### src/rtl/stack_op_ctrl.sv
// Purpose : multi-cycle sequencer for PUSH/POP/CALL/RET; drives the SP register and one data-memory access per op.
// Latency : accept to done = 2 cycles + memory wait cycles (1 cycle for a bounds abort); issue interval >= 3 cycles.
// Backpressure: op_ready is high only in IDLE; ACCESS holds mem_req and its fields stable until mem_ready.
//
// Ports:
//   clk, reset                      clock, asynchronous active-high reset
//   op_valid/op_ready/op_code/op_data/pc_in   operation request handshake and operands
//   sp_in -> sp_write/sp_next       SP register current value in, write strobe + new value out
//   mem_req/mem_we/mem_addr/mem_wdata/mem_rdata/mem_ready   single-access memory port
//   done/pop_data/pc_load/pc_next/stack_err   completion results back to the datapath
//
// Optional feature: define STACK_BOUNDS_CHECK_EN to abort overflowing pushes and
// underflowing pops (done + stack_err, no memory access, no SP or PC update).
module stack_op_ctrl #(
  parameter logic [15:0] SP_TOP   = 16'd1016,
  parameter logic [15:0] SP_LIMIT = 16'd512,
  parameter logic [15:0] STEP     = 16'd1
) (
  input  logic        clk,
  input  logic        reset,
  input  logic        op_valid,
  output logic        op_ready,
  input  logic [1:0]  op_code,
  input  logic [15:0] op_data,
  input  logic [15:0] pc_in,
  input  logic [15:0] sp_in,
  output logic        sp_write,
  output logic [15:0] sp_next,
  output logic        mem_req,
  output logic        mem_we,
  output logic [15:0] mem_addr,
  output logic [15:0] mem_wdata,
  input  logic [15:0] mem_rdata,
  input  logic        mem_ready,
  output logic        done,
  output logic [15:0] pop_data,
  output logic        pc_load,
  output logic [15:0] pc_next,
  output logic        stack_err
);

  localparam logic [1:0] OP_PUSH = 2'd0;
  localparam logic [1:0] OP_POP  = 2'd1;
  localparam logic [1:0] OP_CALL = 2'd2;
  localparam logic [1:0] OP_RET  = 2'd3;

  typedef enum logic [1:0] {
    IDLE   = 2'd0,
    ACCESS = 2'd1,
    COMMIT = 2'd2
  } state_t;

  state_t state_q, state_d;

  logic [1:0]  op_q;
  logic [15:0] data_q;
  logic [15:0] pc_q;
  logic [15:0] addr_q;
  logic [15:0] newsp_q;
  logic        err_q;
  logic [15:0] pop_data_q;
  logic [15:0] pc_next_q;

  logic accept;
  logic push_like;   // PUSH and CALL write memory and pre-decrement SP
  logic ovf;
  logic unf;
  logic abort;

  assign accept    = (state_q == IDLE) && op_valid;
  assign push_like = ~op_code[0];

  // Bounds are evaluated in 17 bits so they reflect true integer ordering
  // rather than modulo-2^16 wraparound near 0 and 0xFFFF.
  assign ovf = push_like  && ({1'b0, sp_in} < ({1'b0, SP_LIMIT} + {1'b0, STEP}));
  assign unf = !push_like && (({1'b0, sp_in} + {1'b0, STEP}) > {1'b0, SP_TOP});

`ifdef STACK_BOUNDS_CHECK_EN
  assign abort = ovf | unf;
`else
  // Without the check the stack simply wraps; the flags are intentionally dropped.
  logic unused_bounds;
  assign unused_bounds = ovf | unf;
  assign abort         = 1'b0;
`endif

  // State register
  always_ff @(posedge clk or posedge reset) begin
    if (reset) begin
      state_q <= IDLE;
    end else begin
      state_q <= state_d;
    end
  end

  // Operand capture and result registers
  always_ff @(posedge clk or posedge reset) begin
    if (reset) begin
      op_q       <= OP_PUSH;
      data_q     <= '0;
      pc_q       <= '0;
      addr_q     <= '0;
      newsp_q    <= '0;
      err_q      <= 1'b0;
      pop_data_q <= '0;
      pc_next_q  <= '0;
    end else begin
      if (accept) begin
        op_q    <= op_code;
        data_q  <= op_data;
        pc_q    <= pc_in;
        err_q   <= abort;
        if (push_like) begin
          addr_q  <= sp_in - STEP;
          newsp_q <= sp_in - STEP;
        end else begin
          addr_q  <= sp_in;
          newsp_q <= sp_in + STEP;
        end
      end
      // Aborted ops never enter ACCESS, so these results stay untouched for them.
      if ((state_q == ACCESS) && mem_ready) begin
        case (op_q)
          OP_POP:  pop_data_q <= mem_rdata;
          OP_RET:  pc_next_q  <= mem_rdata;
          OP_CALL: pc_next_q  <= data_q;
          default: ;
        endcase
      end
    end
  end

  // Next state and outputs
  always_comb begin
    state_d   = state_q;
    op_ready  = 1'b0;
    mem_req   = 1'b0;
    mem_we    = 1'b0;
    sp_write  = 1'b0;
    done      = 1'b0;
    pc_load   = 1'b0;
    stack_err = 1'b0;

    case (state_q)
      IDLE: begin
        op_ready = 1'b1;
        if (op_valid) begin
          state_d = abort ? COMMIT : ACCESS;
        end
      end
      ACCESS: begin
        mem_req = 1'b1;
        mem_we  = ~op_q[0];
        if (mem_ready) begin
          state_d = COMMIT;
        end
      end
      COMMIT: begin
        done     = 1'b1;
        sp_write = ~err_q;
        pc_load  = ~err_q && ((op_q == OP_CALL) || (op_q == OP_RET));
`ifdef STACK_BOUNDS_CHECK_EN
        stack_err = err_q;
`endif
        state_d  = IDLE;
      end
      default: begin
        state_d = IDLE;
      end
    endcase
  end

  assign sp_next   = newsp_q;
  assign mem_addr  = addr_q;
  assign mem_wdata = (op_q == OP_CALL) ? pc_q : data_q;
  assign pop_data  = pop_data_q;
  assign pc_next   = pc_next_q;

endmodule
### config.mk
export PLATFORM = asap7
export DESIGN_NAME = stack_op_ctrl
export DESIGN_NICKNAME = d
export VERILOG_FILES = /design/src/rtl/stack_op_ctrl.sv
export SDC_FILE = /design/constraint.sdc
export NUM_CORES = 1
export LEC_CHECK = 0
export BUFFER_PORTS_ARGS = -buffer_cell BUFx2_ASAP7_75t_R
export CAP_MARGIN = 20
export CORE_MARGIN = 3
export CORE_UTILIZATION = 55
export CORNER = WC
export DETAILED_ROUTE_END_ITERATION = 7
export PLACE_DENSITY = 0.83
export RECOVER_POWER = 100
export SYNTH_ARGS = -nofsm -noshare
export SYNTH_HDL_FRONTEND = slang
export SYNTH_SLANG_ARGS = --single-unit
### constraint.sdc
# times in ps, capacitances in fF
create_clock -name clk -period 600 [get_ports clk]
set_input_delay 90 -clock clk [delete_from_list [all_inputs] [get_ports clk]]
set_output_delay 90 -clock clk [all_outputs]
set_load 3 [all_outputs]
==> results.yml, run 1 <==
power:
  power_frac_comb_pct: 48.6
  pwr_density_cell_nw_per_um2: 7890
  power_leakage_nw: 870
  finalPower_w: 0.000773
  pwr-share-seq_pct: 40.3
  switching_share_pct: 40.2
  p_int_w: 0.000461
  peakVddDrop_mv: 3.24
  switchingPower_w: 0.000311
  clkPwrFrac_pct: 11.1
finish:
  nets: 871
  drive_above_1_share_pct: 39.8
  finalNonFillerCells: 892
  n_antenna_cell: 0
  areaGrowthSynthToFinish_pct: 21.5
  layout_commonest_cell: "BUFx2"
  fillers: 744
  layout_common_cells: "167 x BUFx2, 100 x DFFASRHQNx1, 100 x TIEHIx1"
yosys:
  synth_area_um2: 80.7
  synth-seq-area-share_pct: 47.0
  async_flop_share_pct: 100
  synthDistinctLibCells: 35
  syn_inst: 567
  synth_seq_cells: 100
  ys.flop_type: "DFFASRHQNx1"
  syn_avg_cell_area_um2: 0.142
  ys.warnings.count: 1
routing:
  vias: 5956
  firstDrtPassIters: 4
  wl_m2_um: 639
  drc_errors: 0
  wl_um: 2060
  post_drt_wl_per_cell_um: 2.31
  drtIter0Drc: 134
  antenna_left: 0
  wl_m4_um: 295
  routed_via_density: 6.68
  route.m3.wl_um: 935
floorplanning:
  ios: 157
  die_width_um: 18.1
  die_area_um2: 328
  core_area_um2: 140
  rows: 43
  die_y_um: 18.1
  initial_core_util_pct: 57.7
sta:
  hold_viol: 0
  worst_pin_slew_ps: 338
  finalMaxSlewViolations: 50
  slew_headroom_pct: -5.62
  max_freq_mhz: 1890
  tns_ps: 0
  period_needed_ps: 529
  hold_slack_ps: 17.7
  fin_skew_ps: 7.94
  rsz0062_at_grt: "no"
  min_period_over_period_pct: 88.1
  finalSetupViolations: 0
run:
  maxCapViolations: 0
critical_path:
  cp-start-kind: "flop"
  crit_top_cell: "BUFx2"
  path_cells: "INVx1 > BUFx2 > AND3x1 > AOI21x1 > BUFx2"
  crit_type: "flop to output pin"
  r2r_start: "state_q[0]$_DFFE_PP0P_"
  worstPathRequired_ps: 510
  path_max_fanout: 18
  critical-path-max-stage-delay_ps: 111
  endpoint_kind: "output pin"
  crit_start: "op_q[1]$_DFFE_PP0P_"
  cpMaxStageDelayCell: "DFFASRHQNx1"
  arrival_ps: 439
global_routing:
  grt_max_degree: 70
  grt_overflow: 0
  grtUsageTotal_pct: 7.35
  grt_pass1_vias: 5515
  grt_pass1_wl_um: 3050
clock_tree:
  cts.clk_slew.worst_paths_ps: 47
  cts_max_path_buffers: 2
  clockRootBuffer: "BUFx4"
  cts_buffers: 9
  htree_levels: 3
  hold_buffers: 0
  cts_resized: 0
  cts_tree: "done"
  clk_latency_ps: 98
  clkSinkCount: 100
  cts_setup_buffers: 0
hold_path:
  hp-start: "op_data[4]"
  hold_path_class: "input pin to flop"
outcome:
  violations: "max-slew violations"
  status: "complete, but fails checks"
placement:
  dp.cells: 876
  dpl.hpwl_um: 1660
  portBuffers: 155
  gp_congestion: 0.560
[flip-flops by register name (all words and copies together), names as in the netlist]
name and flops:
sp_next 16, pc_q 16, state_q 2, pc_next 16
op_q 2, data_q 16, pop_data 16, mem_addr 16
[per-stage QoR]
step,setup slack (ps),util (%),area (um2)
finish,71.3,70.1,98.0
floorplan,41.3,-,85.0
detailed placement,103,69.0,96.4
CTS,71.7,70.2,98.1
global route,50.0,70.1,98.0
global placement,105,69.0,96.4
[path summary, 6_finish.rpt]
check	endpoint	slack [ps]	cells after the start
min reg2reg	pc_next[13]$_DFFE_PP0P_	84	1
min in group asynchronous	data_q[11]$_DFFE_PP0P_	44	2
max	mem_wdata[12]	71	5
min	data_q[4]$_DFFE_PP0P_	18	2
max in group asynchronous	pc_q[11]$_DFFE_PP0P_	325	3
max reg2reg	pc_q[15]$_DFFE_PP0P_	75	4
[routing by layer]
| metal | track usage, % | vias up |
|---|---|---|
| M1 | - | 2202 |
| M7 | 0 | - |
| M3 | 13.6 | 428 |
| M4 | 4.11 | 112 |
| M6 | 0 | 0 |
| M2 | 14.4 | 3210 |
| M5 | 4.28 | 4 |
[logic make-up after synthesis]
logic type                Yosys count  share of synthesized area (%)
DFF                               100                           47.0
xor gates and xnor gates           21                           4.21
buffers and inverters             119                           8.48
AOI/OAI and AO/OA                 154                           20.7
other                               2                          0.108
and+or+nand+nor                   171                           19.5
[synthesized netlist by cell type (7+ instances only)]
cell | n | area share (%)
XNOR2x2 | 12 | 2.4
NOR2x1 | 17 | 1.8
INVx1 | 75 | 4.1
AO21x1 | 18 | 2.0
AND2x2 | 9 | 0.98
OR2x2 | 10 | 1.1
XOR2x2 | 7 | 1.4
AND3x1 | 26 | 2.8
OA211x2 | 18 | 2.6
DFFASRHQNx1 | 100 | 47
OA21x2 | 71 | 9.0
BUFx2 | 36 | 3.3
OR3x1 | 11 | 1.2
AOI21x1 | 37 | 5.3
NAND2x1 | 75 | 8.1
[layout make-up]
| cell class | count | area (um2) | share of cell area, % |
|---|---|---|---|
| Sequential cell | 100 | 37.9 | 38.7 |
| Multi-Input combinational cell | 346 | 35.8 | 36.6 |
| Timing Repair Buffer | 168 | 12.3 | 12.5 |
| Tie cell | 101 | 4.42 | 4.51 |
| Inverter | 75 | 3.32 | 3.39 |
| Tap cell | 86 | 2.51 | 2.56 |
| Clock buffer | 10 | 1.12 | 1.15 |
| Clock inverter | 6 | 0.569 | 0.580 |
[worst max-delay path, delay by kind of cell (launching register included)]
family,cells,cell delay [ps]
flops,1,111
simple gates,1,58
buf+inv,3,152
compound gates,1,17
[power groups by stage]
stage          Sequential (W)   Clock, W  Combinational (W)
2_1_floorplan        0.000309          0           0.000278
3_3_place_gp         0.000314          0           0.000375
3_5_place_dp         0.000316          0           0.000380
4_1_cts              0.000311  0.0000865           0.000381
5_1_grt              0.000316  0.0000910           0.000397
6_report             0.000311  0.0000855           0.000376
No activity file was read; power rests on OpenSTA's default activity.
==> run 2, diff against run 1 <==
CORE_ASPECT_RATIO = 1.5   (was not set)
CTS_CLUSTER_DIAMETER = 30   (was not set)
REMOVE_ABC_BUFFERS = 1   (was not set)
==> run 2 against run 1 <==
The run ends with max-capacitance violations, max-slew violations unresolved. First-iteration DRC count is 53% higher. Die area is 0.92% higher. Non-clock buffer count is 3 lower. Routed wire length is 2.7% lower. Via count is 1.1% lower. Critical path type unchanged. Largest power group unchanged.
==> results.yml, run 2 (synthesis results as in run 1) <==
outcome:
  status: "complete, but fails checks"
  violations: "max-capacitance violations, max-slew violations"
sta:
  worst_pin_slew_ps: 882
  finalSetupViolations: 0
  slew_headroom_pct: -176
  hold_slack_ps: 21.1
  final.setup.worst_slack_ps: 42.5
  fin_skew_ps: 6.63
  rsz0062_at_grt: "no"
  hold_viol: 0
  max_freq_mhz: 1790
  finalMaxSlewViolations: 67
  period_needed_ps: 558
  min_period_over_period_pct: 92.9
clock_tree:
  clkSinkCount: 100
  clk_latency_ps: 94
  cts_buffers: 9
  cts.clk_slew.worst_paths_ps: 45
  cts_tree: "done"
  cts_setup_buffers: 0
  hold_buffers: 0
  clockRootBuffer: "BUFx4"
  cts_max_path_buffers: 2
  htree_levels: 3
  cts_resized: 0
critical_path:
  path_max_fanout: 48
  endpoint_kind: "output pin"
  worstPathRequired_ps: 510
  cpMaxStageDelayCell: "DFFASRHQNx1"
  crit_type: "flop to output pin"
  cp-start-kind: "flop"
  critical-path-max-stage-delay_ps: 103
  crit_start: "op_q[1]$_DFFE_PP0P_"
  r2r_start: "state_q[1]$_DFFE_PP0P_"
  path_cells: "INVx1 > NAND2x1 > BUFx5 > AOI21x1 > BUFx2"
  arrival_ps: 468
routing:
  drtIter0Drc: 205
  vias: 5892
  antenna_left: 0
  routed_via_density: 6.47
  wl_um: 2000
  drc_errors: 0
  firstDrtPassIters: 4
  post_drt_wl_per_cell_um: 2.20
placement:
  gp_congestion: 0.568
  dpl.hpwl_um: 1620
  portBuffers: 155
  dp_slack_ps: 99.5
  placed_cell_area_um2: 96.8
power:
  clkPwrFrac_pct: 11.1
  switchingPower_w: 0.000306
  switching_share_pct: 39.7
  pwr_density_cell_nw_per_um2: 7830
  pwr-share-seq_pct: 40.5
  peakVddDrop_mv: 3.19
  power_frac_comb_pct: 48.4
  finalPower_w: 0.000770
  power_leakage_nw: 869
  p_int_w: 0.000464
hold_path:
  hold_path_class: "input pin to flop"
  hp-start: "op_data[11]"
finish:
  postLayoutCellArea_um2: 98.5
  layout_commonest_cell: "BUFx2"
  layout_common_cells: "161 x BUFx2, 100 x DFFASRHQNx1, 100 x TIEHIx1"
  areaGrowthSynthToFinish_pct: 22.0
  nets: 868
  n_antenna_cell: 0
  utilization_pct: 68.7
  drive_above_1_share_pct: 39.4
global_routing:
  grt_overflow: 0
  grt_pass1_vias: 5487
  grtUsageTotal_pct: 7.16
  grt_max_degree: 71
  grt_pass1_wl_um: 3040
floorplanning:
  core_area_um2: 143
  die_y_um: 20.8
  initial_core_util_pct: 56.3
  rows: 54
  ios: 157
  die_area_um2: 331
  die_width_um: 15.9
run:
  maxCapViolations: 1
[run 2: layout make-up]
class	count	area, um2
clock buffers	11	1.30
multi-input cells	346	35.8
flip-flops and latches	100	37.9
inverters	75	3.28
clock inverters	4	0.394
tie cells	101	4.42
well taps	108	3.15
repair buffers	165	12.2
fillers	760	44.8
[run 2: per-layer routing]
layer,wire [um],track usage (%),vias up
M4,273,3.81,121
M7,0,0,-
M1,-,-,2195
M6,0,0,0
M3,960,14.3,388
M5,158,3.58,2
M2,609,13.5,3186
[run 2: path summary, 6_finish.rpt]
check	depth (start not counted)	end	slack, ps
max in group asynchronous	3	data_q[15]$_DFFE_PP0P_	66
hold reg to reg	1	pc_next[11]$_DFFE_PP0P_	83
hold / removal	2	data_q[11]$_DFFE_PP0P_	21
setup reg to reg	6	pop_data[15]$_DFFE_PP0P_	127
setup / recovery	5	mem_wdata[13]	42
min in group asynchronous	2	sp_next[10]$_DFFE_PP0P_	234
[run 2: stage by stage]
stage | std cells | TNS (ps)
global placement | 895 | 0
detailed placement | 895 | 0
CTS | 910 | 0
floorplan | 622 | -8480
global route | 910 | 0
finish | 910 | 0
[run 2: power groups by stage]
| stage | registers, W | logic, W | clock network [W] |
|---|---|---|---|
| after floorplan | 0.000311 | 0.000270 | 0 |
| after global placement | 0.000314 | 0.000374 | 0 |
| after detailed placement | 0.000316 | 0.000378 | 0 |
| after CTS | 0.000312 | 0.000379 | 0.0000867 |
| after global routing | 0.000317 | 0.000395 | 0.0000915 |
| final | 0.000312 | 0.000373 | 0.0000858 |
[run 2: critical path: cells and delay by family, from the launching register on]
family | cells | cell delay (ps)
simple gates | 1 | 35
flops | 1 | 103
buf+inv | 3 | 185
compound gates | 1 | 32
